This design was run with a modified .lib file in place of the original IHP SG13G2 PDK's. Gate delays, capacitances and power were changed (see the excerpt below), so these are not the results of the original IHP SG13G2. The PDK's .lef, .gds and wire RC files are unchanged.

### src/rtl/nibble_serial_adder_pkg.sv
// -----------------------------------------------------------------------------
// nibble_serial_adder_pkg
//   Shared definitions for the nibble-serial adder and its 4-bit slice:
//   nibble width, FSM state encoding and a helper that sizes the nibble
//   index register.
// -----------------------------------------------------------------------------
package nibble_serial_adder_pkg;

  localparam int NIBBLE_W = 4;

  typedef enum logic [1:0] {
    S_IDLE = 2'd0,
    S_RUN  = 2'd1,
    S_DONE = 2'd2
  } state_t;

  // Index register width: enough bits to count 0..nibbles-1, never less than 1.
  function automatic int idx_width(input int nibbles);
    return (nibbles > 1) ? $clog2(nibbles) : 1;
  endfunction

endpackage

### src/rtl/Hw_4bitFullAdder.sv
// -----------------------------------------------------------------------------
// Hw_4bitFullAdder
//   Purely combinational 4-bit ripple-carry adder slice.
//   Ports (positional order is part of the interface):
//     sum   out [3:0]  a + b + cin, low 4 bits
//     c_out out        carry out of bit 3
//     a     in  [3:0]  addend
//     b     in  [3:0]  addend
//     cin   in         carry in
// -----------------------------------------------------------------------------
module Hw_4bitFullAdder
  import nibble_serial_adder_pkg::*;
(
  output logic [NIBBLE_W-1:0] sum,
  output logic                c_out,
  input  logic [NIBBLE_W-1:0] a,
  input  logic [NIBBLE_W-1:0] b,
  input  logic                cin
);

  logic [NIBBLE_W:0] w_carry;

  assign w_carry[0] = cin;

  for (genvar gi = 0; gi < NIBBLE_W; gi++) begin : g_bit
    assign sum[gi]         = a[gi] ^ b[gi] ^ w_carry[gi];
    assign w_carry[gi + 1] = (a[gi] & b[gi]) | (w_carry[gi] & (a[gi] ^ b[gi]));
  end

  assign c_out = w_carry[NIBBLE_W];

endmodule

### src/rtl/nibble_serial_adder.sv
// -----------------------------------------------------------------------------
// nibble_serial_adder
//   Multi-cycle WIDTH-bit adder that reuses one 4-bit adder slice, processing
//   one nibble per clock from LSB to MSB with the carry held in a register.
//   Ports:
//     clk        in          clock, rising edge
//     rst        in          synchronous active-high reset
//     in_valid   in          operand pair presented
//     in_ready   out         operands accepted (IDLE only)
//     op_a, op_b in  [W-1:0] addends, captured on accept
//     cin        in          carry-in, captured on accept
//     out_valid  out         result available (DONE only)
//     out_ready  in          consumer takes result
//     sum        out [W-1:0] op_a + op_b + cin, modulo 2^WIDTH
//     c_out      out         carry out of bit WIDTH-1
//     busy       out         high in RUN or DONE
// -----------------------------------------------------------------------------
module nibble_serial_adder
  import nibble_serial_adder_pkg::*;
#(
  parameter int WIDTH = 16
) (
  input  logic             clk,
  input  logic             rst,
  input  logic             in_valid,
  output logic             in_ready,
  input  logic [WIDTH-1:0] op_a,
  input  logic [WIDTH-1:0] op_b,
  input  logic             cin,
  output logic             out_valid,
  input  logic             out_ready,
  output logic [WIDTH-1:0] sum,
  output logic             c_out,
  output logic             busy
);

  localparam int NIBBLES = WIDTH / NIBBLE_W;
  localparam int IDX_W   = idx_width(NIBBLES);
  localparam logic [IDX_W-1:0] LAST_IDX = IDX_W'(NIBBLES - 1);

  if ((WIDTH % NIBBLE_W) != 0 || WIDTH <= 0) begin : g_width_check
    $error("nibble_serial_adder: WIDTH must be a positive multiple of 4");
  end

  // ---------------------------------------------------------------------------
  // State and datapath registers
  // ---------------------------------------------------------------------------
  state_t             r_state;
  state_t             w_state_next;
  logic [IDX_W-1:0]   r_idx;
  logic               r_carry;
  logic               r_cout;
  logic [WIDTH-1:0]   r_a;
  logic [WIDTH-1:0]   r_b;
  logic [NIBBLE_W-1:0] r_sum_nib [NIBBLES];

  // FSM decode
  logic w_accept;
  logic w_run;
  logic w_last;

  // Nibble mux / slice connections
  logic [NIBBLE_W-1:0] w_a_nib [NIBBLES];
  logic [NIBBLE_W-1:0] w_b_nib [NIBBLES];
  logic [NIBBLE_W-1:0] w_slice_a;
  logic [NIBBLE_W-1:0] w_slice_b;
  logic [NIBBLE_W-1:0] w_slice_sum;
  logic                w_slice_cout;
  logic [NIBBLES-1:0]  w_nib_we;

  // ---------------------------------------------------------------------------
  // FSM
  // ---------------------------------------------------------------------------
  always_ff @(posedge clk) begin
    if (rst) begin
      r_state <= S_IDLE;
    end else begin
      r_state <= w_state_next;
    end
  end

  always_comb begin
    w_state_next = r_state;
    w_accept     = 1'b0;
    w_run        = 1'b0;
    w_last       = 1'b0;
    in_ready     = 1'b0;
    out_valid    = 1'b0;
    busy         = 1'b0;
    case (r_state)
      S_IDLE: begin
        in_ready = 1'b1;
        if (in_valid) begin
          w_accept     = 1'b1;
          w_state_next = S_RUN;
        end
      end
      S_RUN: begin
        busy  = 1'b1;
        w_run = 1'b1;
        if (r_idx == LAST_IDX) begin
          w_last       = 1'b1;
          w_state_next = S_DONE;
        end
      end
      S_DONE: begin
        busy      = 1'b1;
        out_valid = 1'b1;
        if (out_ready) begin
          w_state_next = S_IDLE;
        end
      end
      default: begin
        w_state_next = S_IDLE;
      end
    endcase
  end

  // ---------------------------------------------------------------------------
  // Operand latch, carry chain register and nibble index
  // ---------------------------------------------------------------------------
  always_ff @(posedge clk) begin
    if (rst) begin
      r_a     <= '0;
      r_b     <= '0;
      r_carry <= 1'b0;
      r_idx   <= '0;
      r_cout  <= 1'b0;
    end else if (w_accept) begin
      r_a     <= op_a;
      r_b     <= op_b;
      r_carry <= cin;
      r_idx   <= '0;
    end else if (w_run) begin
      r_carry <= w_slice_cout;
      if (w_last) begin
        // Wrap the index rather than letting it run past the last nibble.
        r_cout <= w_slice_cout;
        r_idx  <= '0;
      end else begin
        r_idx <= r_idx + 1'b1;
      end
    end
  end

  // ---------------------------------------------------------------------------
  // Nibble mux on the latched operands, write-enable demux into the sum
  // ---------------------------------------------------------------------------
  for (genvar gi = 0; gi < NIBBLES; gi++) begin : g_nib
    assign w_a_nib[gi]  = r_a[gi*NIBBLE_W +: NIBBLE_W];
    assign w_b_nib[gi]  = r_b[gi*NIBBLE_W +: NIBBLE_W];
    assign w_nib_we[gi] = w_run && (r_idx == IDX_W'(gi));

    // Each nibble only changes on its own RUN cycle, so the previous result
    // stays visible in IDLE and the new one fills in LSB first.
    always_ff @(posedge clk) begin
      if (rst) begin
        r_sum_nib[gi] <= '0;
      end else if (w_nib_we[gi]) begin
        r_sum_nib[gi] <= w_slice_sum;
      end
    end

    assign sum[gi*NIBBLE_W +: NIBBLE_W] = r_sum_nib[gi];
  end

  assign w_slice_a = w_a_nib[r_idx];
  assign w_slice_b = w_b_nib[r_idx];

  Hw_4bitFullAdder u_slice (w_slice_sum, w_slice_cout, w_slice_a, w_slice_b, r_carry);

  assign c_out = r_cout;

endmodule

### config.mk
export PLATFORM = ihp-sg13g2
export DESIGN_NAME = nibble_serial_adder
export DESIGN_NICKNAME = d
export VERILOG_FILES = /design/src/rtl/nibble_serial_adder_pkg.sv /design/src/rtl/Hw_4bitFullAdder.sv /design/src/rtl/nibble_serial_adder.sv
export SDC_FILE = /design/constraint.sdc
export NUM_CORES = 1
export LEC_CHECK = 0
export BUFFER_PORTS_ARGS = -buffer_cell sg13g2_buf_4
export CAP_MARGIN = 20
export CORE_UTILIZATION = 25
export DETAILED_ROUTE_END_ITERATION = 6
export LIB_FILES = /design/modified/sg13g2_stdcell_typ_1p20V_25C.lib
export PLACE_DENSITY_LB_ADDON = 0.12
export SLEW_MARGIN = 20
export SYNTH_ARGS = -nofsm -noshare
export SYNTH_HDL_FRONTEND = slang
export SYNTH_HIERARCHICAL = 1
export SYNTH_SLANG_ARGS = --single-unit
### constraint.sdc
create_clock -name clk -period 2.45 [get_ports clk]
set_clock_uncertainty 0.15 [all_clocks]
set_input_delay 0.3675 -clock clk [delete_from_list [all_inputs] [get_ports clk]]
set_output_delay 0.3675 -clock clk [all_outputs]
set_load 0.02 [all_outputs]
### ihp-sg13g2_excerpts/config.mk
# Excerpt of ihp-sg13g2/config.mk
# The design's config.mk overrides what is set with ?=.
export DONT_USE_CELLS += \
sg13g2_lgcp_1 \
sg13g2_sighold \
sg13g2_slgcp_1 \
sg13g2_dfrbp_2
export IO_PLACER_V ?= Metal2
export IO_PLACER_H ?= Metal3
export MIN_ROUTING_LAYER    ?= Metal2
export MAX_ROUTING_LAYER    ?= Metal5
### ihp-sg13g2_excerpts/tech.lef
# Excerpt of ihp-sg13g2/lef/sg13g2_tech.lef
LAYER Metal1
  TYPE ROUTING ;
  DIRECTION HORIZONTAL ;
  PITCH 0.42 ;
  WIDTH 0.16 ;
END Metal1
LAYER Metal2
  TYPE ROUTING ;
  DIRECTION VERTICAL ;
  PITCH 0.48 ;
  WIDTH 0.20 ;
END Metal2
LAYER Metal3
  TYPE ROUTING ;
  DIRECTION HORIZONTAL ;
  PITCH 0.42 ;
  WIDTH 0.20 ;
END Metal3
LAYER Metal4
  TYPE ROUTING ;
  DIRECTION VERTICAL ;
  PITCH 0.48 ;
  WIDTH 0.20 ;
END Metal4
LAYER Metal5
  TYPE ROUTING ;
  DIRECTION HORIZONTAL ;
  PITCH 0.42 ;
  WIDTH 0.20 ;
END Metal5
# Excerpt of ihp-sg13g2/lef/sg13g2_stdcell.lef
SITE CoreSite
  CLASS CORE ;
  SIZE 0.48 BY 3.78 ;
END CoreSite
### ihp-sg13g2_excerpts/setRC.tcl
# Excerpt of ihp-sg13g2/setRC.tcl
# Resistance in kohm and capacitance in pF, per um of wire. Final timing uses extracted values instead.
set_layer_rc -layer Metal2 -resistance 2.53519E-03 -capacitance 1.69121E-04
set_layer_rc -layer Metal3 -resistance 1.54329E-03 -capacitance 1.82832E-04
set_layer_rc -layer Metal4 -resistance 6.31424E-04 -capacitance 1.66454E-04
set_layer_rc -layer Metal5 -resistance 6.84051E-04 -capacitance 8.57431E-05
set_wire_rc -signal -resistance 2.07259E-03 -capacitance 1.73072E-04
set_wire_rc -clock -resistance 2.48603E-03 -capacitance 1.44812E-04
### ihp-sg13g2_excerpts/modified/cells.lib
/* Modified .lib (not the original IHP SG13G2 values) */
/* An excerpt, not the whole library; the values are the modified ones that the flow read. Cells:
   for some kinds of gate, the type with the most instances after synthesis of run 1. It also covers
   part of the worst setup path after synthesis of run 1. Delay tables are given for some arcs of
   that path, cut to the rows and columns near its slews and loads. Of an arc's conditions, only
   those that set its delay on the path are kept. Further tables are examples, with their first few
   index points only. Other cells, attributes and tables are omitted. */
/* /design/modified/sg13g2_stdcell_typ_1p20V_25C.lib (modified) */
library (sg13g2_stdcell_typ_1p20V_25C) {
  delay_model : table_lookup;
  capacitive_load_unit (1,pf);
  leakage_power_unit : "1pW";
  time_unit : "1ns";
  voltage_unit : "1V";
  nom_voltage : 1.2;
  power_lut_template (POWER_7x7ds1) {
    variable_1 : input_transition_time;
    variable_2 : total_output_net_capacitance;
  }
  lu_table_template (TIMING_DELAY_7x7ds1) {
    variable_1 : input_net_transition;
    variable_2 : total_output_net_capacitance;
  }
  power_lut_template (passive_POWER_7x1ds1) {
    variable_1 : input_transition_time;
  }
  cell (sg13g2_a21oi_1) {
    area : 9.072;
    cell_leakage_power : 152.254;
    pin (Y) {
      direction : "output";
      function : "!((A1*A2)+B1)";
      max_capacitance : 0.3;
      internal_power () {
        related_pin : "B1";
        rise_power (POWER_7x7ds1) {
          index_1 ("0.0186, 0.0966, 0.174");
          index_2 ("0.001, 0.0234");
          values ( \
            "0.00209454, 0.00251245", \
            "0.00203902, 0.00228001", \
            "0.00218285, 0.00220851" \
          );
        }
      }
    }
    pin (A1) {
      direction : "input";
      capacitance : 0.00220016;
    }
    pin (A2) {
      direction : "input";
      capacitance : 0.00222613;
    }
    pin (B1) {
      direction : "input";
      capacitance : 0.00210115;
    }
  }
  cell (sg13g2_a21oi_2) {
    area : 14.5152;
    pin (Y) {
      direction : "output";
      function : "!((A1*A2)+B1)";
      max_capacitance : 0.6;
      timing () {
        related_pin : "A1";
        timing_sense : negative_unate;
        timing_type : combinational;
        cell_fall (TIMING_DELAY_7x7ds1) {
          index_1 ("0.0966, 0.174");
          index_2 ("0.001, 0.0468");
          values ( \
            "0.0783804, 0.216062", \
            "0.0992183, 0.261361" \
          );
        }
      }
    }
    pin (A1) {
      direction : "input";
      capacitance : 0.00424352;
    }
    pin (A2) {
      direction : "input";
      capacitance : 0.0044386;
    }
    pin (B1) {
      direction : "input";
      capacitance : 0.00411728;
    }
  }
  cell (sg13g2_and2_1) {
    area : 9.072;
    cell_leakage_power : 189.902;
    pin (X) {
      direction : "output";
      function : "(A*B)";
      max_capacitance : 0.3;
      timing () {
        related_pin : "A";
        timing_sense : positive_unate;
        timing_type : combinational;
        cell_rise (TIMING_DELAY_7x7ds1) {
          index_1 ("0.0186, 0.0966, 0.174");
          index_2 ("0.001, 0.0234");
          values ( \
            "0.0729272, 0.14859", \
            "0.108336, 0.18507", \
            "0.131572, 0.209215" \
          );
        }
      }
    }
    pin (A) {
      direction : "input";
      capacitance : 0.00213575;
    }
    pin (B) {
      direction : "input";
      capacitance : 0.00213034;
    }
  }
  cell (sg13g2_buf_1) {
    area : 7.2576;
    cell_leakage_power : 159.96;
    pin (X) {
      direction : "output";
      function : "A";
      max_capacitance : 0.3;
      timing () {
        related_pin : "A";
        timing_sense : positive_unate;
        timing_type : combinational;
        cell_rise (TIMING_DELAY_7x7ds1) {
          index_1 ("0.0186, 0.0966, 0.174");
          index_2 ("0.039, 0.0648, 0.108");
          values ( \
            "0.162069, 0.235435, 0.357988", \
            "0.196733, 0.269984, 0.392724", \
            "0.21863, 0.292005, 0.414581" \
          );
        }
      }
    }
    pin (A) {
      direction : "input";
      capacitance : 0.00228602;
    }
  }
  cell (sg13g2_dfrbpq_1) {
    area : 48.9888;
    cell_leakage_power : 745.353;
    pin (Q) {
      direction : "output";
      function : "IQ";
      max_capacitance : 0.3;
      timing () {
        related_pin : "CLK";
        timing_sense : non_unate;
        timing_type : rising_edge;
        cell_rise (TIMING_DELAY_7x7ds1) {
          index_1 ("0.0186, 0.0966");
          index_2 ("0.001, 0.0234, 0.039");
          values ( \
            "0.286051, 0.405447, 0.484716", \
            "0.354806, 0.475255, 0.554735" \
          );
        }
      }
    }
    pin (CLK) {
      direction : "input";
      capacitance : 0.00274198;
      internal_power () {
        rise_power (passive_POWER_7x1ds1) {
          index_1 ("0.0186, 0.0966");
          values ( \
            "0.00905838, 0.00874161" \
          );
        }
      }
    }
    pin (D) {
      direction : "input";
      capacitance : 0.00140542;
    }
    pin (RESET_B) {
      direction : "input";
      capacitance : 0.00503579;
    }
    ff (IQ,IQN) {
      clear : "RESET_B'";
      clocked_on : "CLK";
      next_state : "D";
    }
  }
  cell (sg13g2_inv_1) {
    area : 5.4432;
    cell_leakage_power : 84.4243;
    pin (Y) {
      direction : "output";
      function : "!(A)";
      max_capacitance : 0.3;
      timing () {
        related_pin : "A";
        timing_sense : negative_unate;
        timing_type : combinational;
        cell_rise (TIMING_DELAY_7x7ds1) {
          index_1 ("0.0186, 0.0966, 0.174");
          index_2 ("0.001, 0.0234, 0.039");
          values ( \
            "0.0222099, 0.0916887, 0.138388", \
            "0.0430201, 0.137569, 0.186129", \
            "0.053416, 0.173912, 0.228136" \
          );
        }
      }
    }
    pin (A) {
      direction : "input";
      capacitance : 0.00209324;
    }
  }
  cell (sg13g2_mux4_1) {
    area : 38.1024;
    cell_leakage_power : 716.062;
    pin (X) {
      direction : "output";
      function : "(A0*(!S0*!S1))+(A1*(S0*!S1))+(A2*(!S0*S1))+(A3*(S0*S1))";
      max_capacitance : 0.3;
      timing () {
        related_pin : "S0";
        timing_sense : negative_unate;
        timing_type : combinational;
        when : "(A2 * !A3 * S1)";
        cell_fall (TIMING_DELAY_7x7ds1) {
          index_1 ("0.174, 0.3294");
          index_2 ("0.001, 0.0234");
          values ( \
            "0.275266, 0.360824", \
            "0.314659, 0.400014" \
          );
        }
      }
    }
    pin (A0) {
      direction : "input";
      capacitance : 0.00228157;
    }
    pin (A1) {
      direction : "input";
      capacitance : 0.00226299;
    }
    pin (A2) {
      direction : "input";
      capacitance : 0.00228046;
    }
    pin (A3) {
      direction : "input";
      capacitance : 0.0023311;
    }
    pin (S0) {
      direction : "input";
      capacitance : 0.006764;
    }
    pin (S1) {
      direction : "input";
      capacitance : 0.0041148;
    }
  }
  cell (sg13g2_nand2_1) {
    area : 7.2576;
    cell_leakage_power : 212.863;
    pin (Y) {
      direction : "output";
      function : "!(A*B)";
      max_capacitance : 0.3;
      timing () {
        related_pin : "B";
        timing_sense : negative_unate;
        timing_type : combinational;
        cell_fall (TIMING_DELAY_7x7ds1) {
          index_1 ("0.0186, 0.0966, 0.174");
          index_2 ("0.001, 0.0234");
          values ( \
            "0.0631096, 0.230715", \
            "0.10745, 0.297108", \
            "0.133148, 0.353446" \
          );
        }
      }
      internal_power () {
        related_pin : "B";
        rise_power (POWER_7x7ds1) {
          index_1 ("0.0186, 0.0966");
          index_2 ("0.001, 0.0234, 0.039");
          values ( \
            "0.0022826, 0.00245524, 0.00242636", \
            "0.00210409, 0.00229595, 0.00230203" \
          );
        }
      }
    }
    pin (A) {
      direction : "input";
      capacitance : 0.00216445;
    }
    pin (B) {
      direction : "input";
      capacitance : 0.00223359;
    }
  }
  cell (sg13g2_nor2b_1) {
    area : 9.072;
    cell_leakage_power : 359.512;
    pin (Y) {
      direction : "output";
      function : "!(A+!B_N)";
      max_capacitance : 0.3;
      timing () {
        related_pin : "B_N";
        timing_sense : positive_unate;
        timing_type : combinational;
        cell_rise (TIMING_DELAY_7x7ds1) {
          index_1 ("0.0186, 0.0966");
          index_2 ("0.001, 0.0234");
          values ( \
            "0.124371, 0.351534", \
            "0.182392, 0.409984" \
          );
        }
      }
    }
    pin (A) {
      direction : "input";
      capacitance : 0.0020172;
    }
    pin (B_N) {
      direction : "input";
      capacitance : 0.00156349;
    }
  }
  cell (sg13g2_o21ai_1) {
    area : 9.072;
    cell_leakage_power : 162.099;
    pin (Y) {
      direction : "output";
      function : "!((A1+A2)*B1)";
      max_capacitance : 0.3;
      timing () {
        related_pin : "A1";
        timing_sense : negative_unate;
        timing_type : combinational;
        cell_rise (TIMING_DELAY_7x7ds1) {
          index_1 ("0.0186, 0.0966");
          index_2 ("0.001, 0.0234");
          values ( \
            "0.0895676, 0.29966", \
            "0.127767, 0.343083" \
          );
        }
      }
    }
    pin (A1) {
      direction : "input";
      capacitance : 0.00259609;
    }
    pin (A2) {
      direction : "input";
      capacitance : 0.00257226;
    }
    pin (B1) {
      direction : "input";
      capacitance : 0.00247142;
    }
  }
  cell (sg13g2_or2_1) {
    area : 9.072;
    cell_leakage_power : 228.641;
    pin (X) {
      direction : "output";
      function : "(A+B)";
      max_capacitance : 0.3;
      timing () {
        related_pin : "A";
        timing_sense : positive_unate;
        timing_type : combinational;
        cell_rise (TIMING_DELAY_7x7ds1) {
          index_1 ("0.0186, 0.0966");
          index_2 ("0.001, 0.0234, 0.039");
          values ( \
            "0.069331, 0.150479, 0.203902", \
            "0.115042, 0.196834, 0.250322" \
          );
        }
      }
    }
    pin (A) {
      direction : "input";
      capacitance : 0.00212313;
    }
    pin (B) {
      direction : "input";
      capacitance : 0.00197552;
    }
  }
  cell (sg13g2_tiehi) {
    area : 7.2576;
    cell_leakage_power : 156.778;
    pin (L_HI) {
      direction : "output";
      function : "1";
    }
  }
  cell (sg13g2_xnor2_1) {
    area : 14.5152;
    cell_leakage_power : 282.412;
    pin (Y) {
      direction : "output";
      function : "!(A^B)";
      max_capacitance : 0.3;
      timing () {
        related_pin : "B";
        timing_sense : non_unate;
        timing_type : combinational;
        cell_rise (TIMING_DELAY_7x7ds1) {
          index_1 ("0.0186, 0.0966");
          index_2 ("0.001, 0.0234, 0.039");
          values ( \
            "0.07071, 0.270315, 0.40535", \
            "0.113159, 0.324334, 0.459804" \
          );
        }
      }
    }
    pin (A) {
      direction : "input";
      capacitance : 0.00421634;
    }
    pin (B) {
      direction : "input";
      capacitance : 0.00381623;
    }
  }
}
# results with the modified .lib
== Cells and area after synthesis of run 1, for the excerpt's cell types ==
{| class="wikitable"
|+ Instances and area
! library cell !! number !! area (µm²)
|-
| nand2_1 || 87 || 631.4
|-
| dfrbpq_1 || 54 || 2,645.4
|-
| a21oi_1 || 43 || 390.1
|-
| buf_1 || 18 || 130.6
|-
| nor2b_1 || 10 || 90.7
|-
| mux4_1 || 8 || 304.8
|-
| xnor2_1 || 8 || 116.1
|-
| o21ai_1 || 5 || 45.4
|-
| and2_1 || 3 || 27.2
|-
| or2_1 || 2 || 18.1
|-
| a21oi_2 || 1 || 14.5
|-
| tiehi || 1 || 7.3
|-
| inv_1 || 1 || 5.4
|-
| other types (14) || 29 || 373.7
|-
| all cells || 270 || 4,800.9
|}

== Cell delays on the worst setup path before layout of run 1 ==
OpenSTA, ideal clock, no wires.

* Path kind: flip-flop to flip-flop
* Clock arrival at the launching flip-flop: 0.0000 ns

{| class="wikitable"
|+ Arc by arc
! library cell !! timing arc !! edge in and out !! slew at the input (ns) !! fanout !! load (pF) !! arc delay (ns)
|-
| dfrbpq_1 || CLK->Q || rise->rise || 0.0000 || 4 || 0.0084 || 0.3091
|-
| buf_1 || A->X || rise->rise || 0.0835 || 10 || 0.0711 || 0.2820
|-
| mux4_1 || S0->X || rise->fall || 0.3020 || 4 || 0.0111 || 0.3463
|-
| o21ai_1 || A1->Y || fall->rise || 0.0720 || 2 || 0.0064 || 0.1670
|-
| a21oi_2 || A1->Y || rise->fall || 0.1429 || 5 || 0.0134 || 0.1320
|-
| o21ai_1 || A2->Y || fall->rise || 0.0952 || 1 || 0.0023 || 0.1300
|-
| nand2_1 || B->Y || rise->fall || 0.0952 || 1 || 0.0038 || 0.1303
|-
| xnor2_1 || B->Y || fall->rise || 0.0780 || 4 || 0.0091 || 0.1784
|-
| mux2_1 || A0->X || rise->rise || 0.1672 || 1 || 0.0016 || 0.1444
|-
| nor2b_1 || B_N->Y || rise->rise || 0.0365 || 1 || 0.0014 || 0.1417
|}

* Data arrival time: 1.9614 ns
* Data required time: 2.0570 ns
* Slack: 0.0956 ns

# results with the modified .lib
==> flow_metrics.tcl, run 1 <==
set metrics [dict create \
    status "completed" \
    wl_per_cell_um 24.20 \
    ys_seq_area_frac 0.5510 \
    slowest_delay_ns 0.39 \
    r2r-start "r_idx[0]" \
    routed-wl-metal3_um 4576 \
    hold_depth 2 \
    cpMaxStageDelayCell "dfrbpq_2" \
    period_minus_slack_ns 2.262 \
    crit_path_frequent_cell "o21ai_1" \
    yosysUniqueCellTypes 27 \
    finalSetupViolations 0 \
    hold_path.class "input port to register" \
    die-area_mm2 0.03013 \
    use_metal2 0.1093 \
    ioPinCount 57 \
    first_pass_iters 2 \
    worstMarginPinSlew_ns 0.3618 \
    tns_ns 0 \
    fin_cells 402 \
    num_tap_cells 0 \
    drt-total-wl_um 9728 \
    r2r_end "r_sum_nib[2][3]" \
    maxSlewHeadroom 0.8557 \
    yosys_register_bits 54 \
    cts-htree-levels 3 \
    clk_latency_ns 0.25 \
    slew_viol_final 0 \
    antenna_found_initial 0 \
    gp_congestion 0.4825 \
    antenna_left 0 \
    overflow 0 \
    required_ns 2.30 \
    metal2Wirelength_um 5133 \
    critPathBufInv 1 \
    grt_pass1_vias 2354 \
    dp_slack_ns 0.04133 \
    dp_hpwl_um 7842 \
    hold_viol_final 0 \
    cp_max_fo 5 \
    grt_max_degree 9 \
    row_count 36 \
    drive_gt1_frac 0.1990 \
    fin_util 0.3327 \
    min_to "r_sum_nib[0][1]" \
    grt_use_metal4 0 \
    die_w_um 173.6 \
    nNetsFinal 439 \
    die_y_um 173.6 \
    antenna_cells 0 \
    vdd_drop_max_mv 1.044 \
    dp.cells 387 \
    num_vias 2045 \
    cts_made_buffers 9 \
    postSynthAreaPerCell_um2 17.78 \
    arrival_ns 2.11 \
    grt_pass1_wl_um 15570 \
    use_metal3 0.07851 \
    clock_sinks 54 \
    cts_tree "done" \
    min-delay-start "rst" \
    drc 0 \
    setup_ws_ns 0.1879 \
    yosysTopAreaCellShare 0.5510 \
    viasPerCell 5.087 \
    drv_fanout 0 \
    crit_type "register to register" \
    grtUsageTotal 0.04615 \
    cp_num_cells 9 \
    p_leak_nw 2073 \
    syn-instance-count 270 \
    synth_area_mm2 0.004801 \
    ys_warn_count 4 \
    fmax_ghz 0.4421 \
    busiest_layer "Metal2" \
    clkTransAtPathRegs_ns 0.05 \
    cp_cell_sequence "mux4_1, o21ai_1, a21oi_2, o21ai_1, nand2_1, xnor2_1, buf_2, mux2_1, nor2b_1" \
    root_buffer "buf_4" \
    cp-end-kind "register" \
    synth_top_area_cell "dfrbpq_1" \
    power.density_mw_per_mm2 237.0 \
    r2r_cells 9 \
    numPortBuffers 56 \
    coreArea_mm2 0.01881 \
    critPathTopFamily "compound AO/OA/AOI/OAI gates" \
    r2r_setup_slack_ns 0.19 \
    synthTopCellsByArea "dfrbpq_1 (55%), nand2_1 (13%), a21oi_1 (8.1%), mux4_1 (6.3%), mux2_1 (3.0%)" \
    worstSetupStartpointType "register" \
    wl_metal4_um 18 \
    maxCapViolCount 0 \
    timing.final.crit_share 0.9233 \
    area_growth_syn_to_layout_pct 30.35 \
    cts_buffer_depth 2 \
    postCtsHoldBufs 0 \
    start_util 0.2552 \
    drtIter0Drc 73 \
]
==> report_power, final <==
part | total [mW] | internal, mW | switching, mW
Clock | 0.295 | 0.106 | 0.188
Sequential | 1.03 | 1.01 | 0.0139
Combinational | 0.161 | 0.0792 | 0.0819
Total | 1.48 | 1.20 | 0.283
==> cell usage after synthesis <==
cell and instances:
a21oi_1 43, and2_1 3, dfrbpq_1 54, a21oi_2 1, nand3b_1 2, nand2b_2 1, nand2_1 87, nor2_2 3
buf_1 18, xnor2_1 8, a221oi_1 2, or2_1 2, nor3_1 3, a22oi_1 1, mux4_1 8, nand2b_1 1
nor2b_2 1, o21ai_1 5, inv_1 1, nor2_1 3, nor2b_1 10, nand3_1 1, mux2_1 8, or2_2 1
xor2_1 1, nand2_2 1, tiehi 1
==> routing by layer <==
| layer | vias up | share of wire |
|---|---|---|
| Metal5 | - | 0 |
| Metal4 | 0 | 0.0019 |
| Metal3 | 4 | 0.47 |
| Metal2 | 880 | 0.53 |
| Metal1 | 1161 | - |
==> logic make-up (layout without fill, tap and decap cells) <==
group	count (synthesis)	count (layout)	synth area share
other cells	1	54	0.001512
xor+xnor	9	9	0.02721
compound gates	52	52	0.1020
flops	54	54	0.5510
simple gates	119	119	0.1961
mux	16	16	0.09373
buf+inv	19	98	0.02834
==> sequential cells by signal, indices dropped and copies added, names as in the netlist <==
name       flops
r_sum_nib     16
r_carry        1
c_out          1
r_b           16
r_idx          2
r_a           16
r_state        2
==> repair_timing <==
item | 4_1_cts | 5_1_grt
gates resized for setup | 0 | 3
endpoints found under the setup margin | 0 | 4
setup buffers | 0 | 4
==> worst max path at each step <==
stage	from	to	slack, ns
2_1_floorplan	r_idx[0]	r_sum_nib[2][3]	0.1
3_3_place_gp	r_idx[0]	r_sum_nib[2][3]	0.16
3_5_place_dp	r_idx[0]	r_sum_nib[2][3]	0.04
4_1_cts	r_idx[0]	r_sum_nib[2][3]	0.006
5_1_grt	r_idx[0]	r_sum_nib[2][3]	-0.01
6_report	r_idx[0]	r_sum_nib[2][3]	0.19
==> cells in the final DEF, fill, tap and decap left out, drive strengths merged <==
cell type	n
a21oi	44
a221oi	2
a22oi	1
and2	3
buf	97
dfrbpq	54
inv	1
mux2	8
mux4	8
nand2	88
nand2b	2
nand3	1
nand3b	2
nor2	6
nor2b	11
nor3	3
o21ai	5
or2	3
tiehi	54
xnor2	8
xor2	1
==> through the flow <==
step                power (mW)  hold slack (ns)  cell area [um^2]
floorplan                1.132           0.3384              5186
global placement         1.204           0.3787              6066
detailed placement       1.204           0.3688              6066
CTS                      1.504           0.1411              6214
global route             1.559           0.1308              6258
finish                   1.483           0.1529              6258
==> cell type report <==
class	count	area (um^2)
clock buffers	11	148.8
inverters	1	5.443
repair buffers	86	1051
multi-input cells	196	2012
flip-flops and latches	54	2649
tie cells	54	391.9
fillers	1304	12550
No activity file was read; power rests on OpenSTA's default activity.
==> run 2, diff against run 1 <==
- ABC_AREA: not set -> 1
- CORE_UTILIZATION: 25 -> 50
# results with the modified .lib
==> run 2 against run 1 <==
Compared with the run above:
- routed wire length is 6.1% lower
- synthesized cell count is 32% higher
- clock power is 3% lower
- maximum frequency is 0.24% higher
- die area is 39% lower
- final cell count is 23% higher
- design area is 3.9% higher
- via count is 18% higher
- largest cell class unchanged
- largest power group unchanged
==> flow_metrics.tcl, run 2 <==
set metrics [dict create \
    numPortBuffers 56 \
    cts_buffer_depth 2 \
    cts-htree-levels 3 \
    r2r_setup_slack_ns 0.19 \
    area_growth_syn_to_layout_pct 29.94 \
    period_minus_slack_ns 2.257 \
    synth_area_mm2 0.005006 \
    drc 0 \
    tns_ns 0 \
    min-delay-start "op_b[13]" \
    grtUsageTotal 0.07368 \
    clock_sinks 54 \
    yosys.cell_count.top_type "inv_1" \
    start_util 0.5126 \
    drv_fanout 0 \
    finalPower_mw 1.527 \
    nNetsFinal 533 \
    grt_pass1_wl_um 15220 \
    drive_gt1_frac 0.1815 \
    swShare 0.2049 \
    drt-total-wl_um 9139 \
    ys_warn_count 4 \
    die_y_um 135.1 \
    maxCapViolCount 0 \
    synth.top_cells.by_count "inv_1 (108), a21oi_1 (76), dfrbpq_1 (54)" \
    min_to "r_b[13]" \
    wl_per_cell_um 18.43 \
    die-area_mm2 0.01824 \
    grt_pass1_vias 2621 \
    yosysTopAreaCellShare 0.5285 \
    slew_viol_final 0 \
    num_vias 2403 \
    power_frac_seq 0.686 \
    antenna_found_initial 0 \
    r2r_cells 14 \
    worstSetupStartpointType "register" \
    root_buffer "buf_4" \
    layout_common_cells "inv_1 (107), a21oi_1 (76), buf_4 (65)" \
    arrival_ns 2.14 \
    dp_hpwl_um 7429 \
    ys_seq_area_frac 0.5285 \
    r2r_end "r_carry" \
    status "completed" \
    cp_max_fo 7 \
    grt_max_degree 9 \
    required_ns 2.33 \
    finalSetupViolations 0 \
    syn-instance-count 357 \
    antenna_left 0 \
    viasPerCell 4.845 \
    synth_top_area_cell "dfrbpq_1" \
    timing.final.crit_share 0.9211 \
    reg_top3 "r_a: 16 flops, r_b: 16 flops, r_sum_nib: 16 flops" \
    row_count 26 \
    worstMarginPinSlew_ns 0.3444 \
    p_leak_nw 547.6 \
    p_int_mw 1.213 \
    cp-end-kind "register" \
    synthTopCellsByArea "dfrbpq_1 (53%), a21oi_1 (14%), inv_1 (12%), nand2_1 (4.6%), o21ai_1 (3.6%)" \
    hold_viol_final 0 \
    overflow 0 \
    clk_latency_ns 0.24 \
    fmax_ghz 0.4431 \
    drtIter0Drc 101 \
    power_frac_comb 0.126 \
    hold_path.class "input port to register" \
    hold_depth 3 \
    vdd_drop_max_mv 2.297 \
    postSynthAreaPerCell_um2 14.02 \
    final_common_cell "inv_1" \
    clkTransAtPathRegs_ns 0.05 \
    num_tap_cells 0 \
    pwr-share-clk 0.187 \
    die_w_um 135.1 \
    crit_type "register to register" \
    gp_congestion 0.4818 \
    cts_tree "done" \
    first_pass_iters 4 \
    power.density_mw_per_mm2 234.7 \
    p_switching_mw 0.3128 \
    ioPinCount 57 \
    maxSlewHeadroom 0.8626 \
    r2r-start "r_idx[0]" \
    yosysUniqueCellTypes 22 \
    rsz0062_at_grt "no" \
    yosys_register_bits 54 \
    coreArea_mm2 0.009765 \
    synth_flop_cell "dfrbpq_1" \
    antenna_cells 0 \
    cts_made_buffers 9 \
]
[run 2: cell types whose count changed after synthesis, sizes merged, moves of 11 or more]
cell	change
nand2	-54
a21oi	+34
a22oi	+13
o21ai	+15
inv	+111
nor2b	-11
[run 2: worst max path at each step]
stage,cells after the start,slack [ns],from,to
floorplan,15,0.38,r_idx[0],r_carry
CTS,12,0.04,r_idx[1],r_carry
global route,15,0.02,r_idx[0],r_carry
global placement,15,0.19,r_idx[0],r_carry
detailed placement,11,0.03,r_idx[0],r_sum_nib[3][3]
finish,14,0.19,r_idx[0],r_carry
[run 2: through the flow]
step	setup slack [ns]	hold slack, ns	cell area (um^2)	std cells	utilization
after detailed placement	0.03269	0.3779	6269	476	0.6420
after floorplan	0.3754	0.3541	5391	410	-
after CTS	0.03672	0.1594	6419	487	0.6574
final	0.1932	0.1705	6505	496	0.6661
after global placement	0.1935	0.3722	6269	476	0.6420
after global routing	0.01761	0.1462	6505	496	0.6661
[run 2: cells by family (layout without fill, tap and decap cells)]
family / after synthesis / after routing / share of synthesized area
and+or+nand+nor: 57 / 57 / 0.09207
xor gates and xnor gates: 7 / 7 / 0.02030
other: 1 / 54 / 0.001450
AOI/OAI and AO/OA: 112 / 112 / 0.2101
DFF: 54 / 54 / 0.5285
buffers and inverters: 126 / 212 / 0.1475
[run 2: repair_timing]
item / in CTS / in global routing
pin swaps: 1 / 5
hold buffers: 0 / 0
resized for setup: 1 / 6
endpoints found under the setup margin: 2 / 14
setup buffers: 0 / 9
[run 2: final cells by class]
cell class	instances	area [um^2]
clock buffers	11	148.8
fillers	502	3260
inverters	112	629.6
multi-input cells	176	1626
flip-flops and latches	54	2649
tie cells	54	391.9
repair buffers	89	1060
[run 2: critical path, cell delays in order (launching register included)]
cell      delay, ns
dfrbpq_2       0.36
buf_1          0.09
and2_1         0.17
nand2_1        0.14
nand3_1        0.14
inv_2          0.06
nor2_2         0.11
a21oi_2        0.06
o21ai_1        0.20
a21oi_2        0.13
o21ai_1        0.14
inv_1          0.07
a21oi_1        0.09
a21oi_1        0.09
inv_1          0.05
[run 2: power by group through the flow]
stage	Combinational, mW	Sequential [mW]	Clock, mW
finish	0.193	1.05	0.286
global placement	0.181	1.06	0
floorplan	0.113	1.06	0
CTS	0.188	1.05	0.300
detailed placement	0.186	1.06	0
global route	0.224	1.05	0.335
[run 2: per-layer routing]
layer | wire (um) | global-route usage
Metal2 | 5362 | 0.1967
Metal4 | 155 | 0
Metal3 | 3621 | 0.1085
Metal5 | 0 | 0
==> run 3, diff against run 2 <==
- CORE_MARGIN: not set -> 25
- CORE_UTILIZATION: 50 -> 49
- SYNTH_HIERARCHICAL: 1 -> not set
# results with the modified .lib
==> run 3 against run 2 <==
Compared with the run above:
- setup slack worse by 0.013 ns
- global-route usage decreased by 1.2 points
- flip-flop and latch count did not move
- utilization rose by 0.47 points
- final cell count shrank 15%
- sequential share of layout area is 2.6 points higher
- critical path type unchanged
- largest cell class unchanged
==> flow_metrics.tcl, run 3 <==
set metrics [dict create \
    drc 0 \
    cp-end-kind "register" \
    ys_warn_count 1 \
    grt_pass1_vias 2287 \
    yosys_register_bits 54 \
    postCtsHoldBufs 0 \
    final_common_cell "nor2_1" \
    syn-instance-count 283 \
    timing.final.crit_share 0.9262 \
    cts_buffer_depth 2 \
    synthSimpleGateAreaFrac 0.2577 \
    first_pass_iters 4 \
    num_tap_cells 0 \
    vdd_drop_max_mv 2.707 \
    power.density_mw_per_mm2 247.9 \
    synthTopCellsByArea "dfrbpq_1 (57%), nor2_1 (12%), a22oi_1 (7.0%), nor3_1 (6.5%), inv_1 (3.1%)" \
    antenna_found_initial 0 \
    die_y_um 147.2 \
    crit_type "register to register" \
    slew_viol_final 0 \
    synth_comb_area_leader "simple AND/OR/NAND/NOR gates" \
    clock_sinks 54 \
    routed-wl-metal3_um 4187 \
    ioPinCount 57 \
    p_switching_mw 0.3082 \
    synth.top_cells.by_count "nor2_1 (76), dfrbpq_1 (54), nor3_1 (33)" \
    r2r_setup_slack_ns 0.18 \
    arrival_ns 2.12 \
    viasPerCell 5.135 \
    maxSlewHeadroom 0.8367 \
    slowest_delay_ns 0.41 \
    nNetsFinal 459 \
    tns_ns 0 \
    status "completed" \
    metal2Wirelength_um 5119 \
    reg_top3 "r_a: 16 flops, r_b: 16 flops, r_sum_nib: 16 flops" \
    n_fill_cell 470 \
    cp_cell_sequence "nor2_2, a22oi_1, nand2_2, xnor2_1, o21ai_1, a21oi_2, o21ai_1, nand2_1, o21ai_1" \
    yosys.cell_count.top_type "nor2_1" \
    wl_metal4_um 65 \
    drt-total-wl_um 9372 \
    final_area_mm2 0.006116 \
    hold_viol_final 0 \
    fin_cells 422 \
    dpl_cell_area_mm2 0.005897 \
    layout_common_cells "nor2_1 (76), buf_4 (65), tiehi (54)" \
    die_w_um 147.2 \
    finalSetupViolations 0 \
    cts_made_buffers 9 \
    synth_flop_cell "dfrbpq_1" \
    grt_max_degree 9 \
    numPortBuffers 56 \
    die-area_mm2 0.02166 \
    drtIter0Drc 150 \
    grt_pass1_wl_um 14880 \
    maxCapViolCount 0 \
    p_leak_nw 514.7 \
    synth_area_mm2 0.004627 \
    ys_seq_area_frac 0.5719 \
    worstMarginPinSlew_ns 0.4095 \
    cts-htree-levels 3 \
    worstSetupStartpointType "register" \
    pwr-share-clk 0.191 \
    synth_xor_area_frac 0.02197 \
    swShare 0.2032 \
    num_vias 2167 \
    dp.cells 402 \
    cpMaxStageDelayCell "dfrbpq_2" \
    postSynthAreaPerCell_um2 16.35 \
    yosysUniqueCellTypes 23 \
    top_layer "Metal4" \
    synth_top_area_cell "dfrbpq_1" \
    hold_path.class "input port to register" \
    cts_tree "done" \
    yosysTopAreaCellShare 0.5719 \
    synth-compound-area-share 0.09429 \
    p_int_mw 1.208 \
    fmax_ghz 0.4407 \
    area_growth_syn_to_layout_pct 32.20 \
    root_buffer "buf_4" \
    crit_path_frequent_cell "o21ai_1" \
    clk_latency_ns 0.24 \
    period_minus_slack_ns 2.269 \
    cp_max_fo 6 \
    drv_fanout 0 \
    grtUsageTotal 0.06129 \
    dp_slack_ns 0.006306 \
    antenna_cells 0 \
    start_util 0.5075 \
    rsz0062_at_grt "no" \
    wl_per_cell_um 22.21 \
    drive_gt1_frac 0.2062 \
    required_ns 2.30 \
    coreArea_mm2 0.009117 \
    gp_congestion 0.5107 \
    overflow 0 \
    setup_ws_ns 0.1807 \
    power_frac_seq 0.692 \
    clkTransAtPathRegs_ns 0.05 \
    synthMuxAreaShare 0 \
    row_count 25 \
    power_frac_comb 0.117 \
    dp_hpwl_um 7561 \
    antenna_left 0 \
]
==> run 3: cell types whose count changed in the layout (fill, tap and decap cells not counted), sizes merged, moves of 6 or more <==
cell / delta
inv: -83
nor2: +70
nor3: +33
a22oi: +16
nand2: -21
o21ai: -17
nand3: -6
a21oi: -70
==> run 3: what timing repair did <==
item                       CTS  global route
setup buffers                0             9
resized for setup            1             1
setup endpoints to repair    4            10
pin swaps                    0             4
==> run 3: per-layer routing <==
layer	vias to the layer above	global-route usage
Metal5	-	0
Metal4	0	0
Metal2	940	0.1545
Metal1	1209	-
Metal3	18	0.09724
==> run 3: cells by family after synthesis <==
group                  Yosys count
AND/OR/NAND/NOR                141
XOR/XNOR                         7
AO/OA/AOI/OAI                   41
other                            1
flip-flops                      54
buffers and inverters           39
==> run 3: worst max-delay path, delay by kind of cell (launching register included) <==
family	cells	cell delay [ns]
AOI/OAI and AO/OA	5	0.76
and+or+nand+nor	3	0.46
DFF	1	0.41
xor gates and xnor gates	1	0.22
==> run 3: final timing paths <==
kind,depth (start not counted),endpoint,start
worst min register to register,2,r_sum_nib[2][2],r_sum_nib[2][2]
worst max-delay path,9,c_out,r_idx[0]
worst max register to register,9,c_out,r_idx[0]
worst min-delay path,2,r_idx[0],rst
==> run 3: per-stage QoR <==
stage,hold WS [ns],utilization,power (mW)
CTS,0.2185,0.6633,1.524
global route,0.2229,0.6708,1.592
finish,0.2112,0.6708,1.516
detailed placement,0.3622,0.6468,1.235
global placement,0.3504,0.6468,1.229
floorplan,0.3778,-,1.154
==> run 3: area by class of cell <==
| cell class | count | area [um^2] | share of cell area |
|---|---|---|---|
| multi-input combinational | 189 | 1731 | 0.2830 |
| inverter | 29 | 170.6 | 0.02788 |
| tie | 54 | 391.9 | 0.06408 |
| sequential | 54 | 2649 | 0.4331 |
| timing repair buffer | 85 | 1025 | 0.1676 |
| clock buffer | 11 | 148.8 | 0.02433 |
==> run 3: power groups by stage <==
| stage | Combinational (mW) | Sequential, mW | Clock, mW |
|---|---|---|---|
| after floorplan | 0.0962 | 1.06 | 0 |
| after global placement | 0.166 | 1.06 | 0 |
| after detailed placement | 0.172 | 1.06 | 0 |
| after CTS | 0.173 | 1.05 | 0.302 |
| after global routing | 0.204 | 1.05 | 0.337 |
| final | 0.177 | 1.05 | 0.290 |
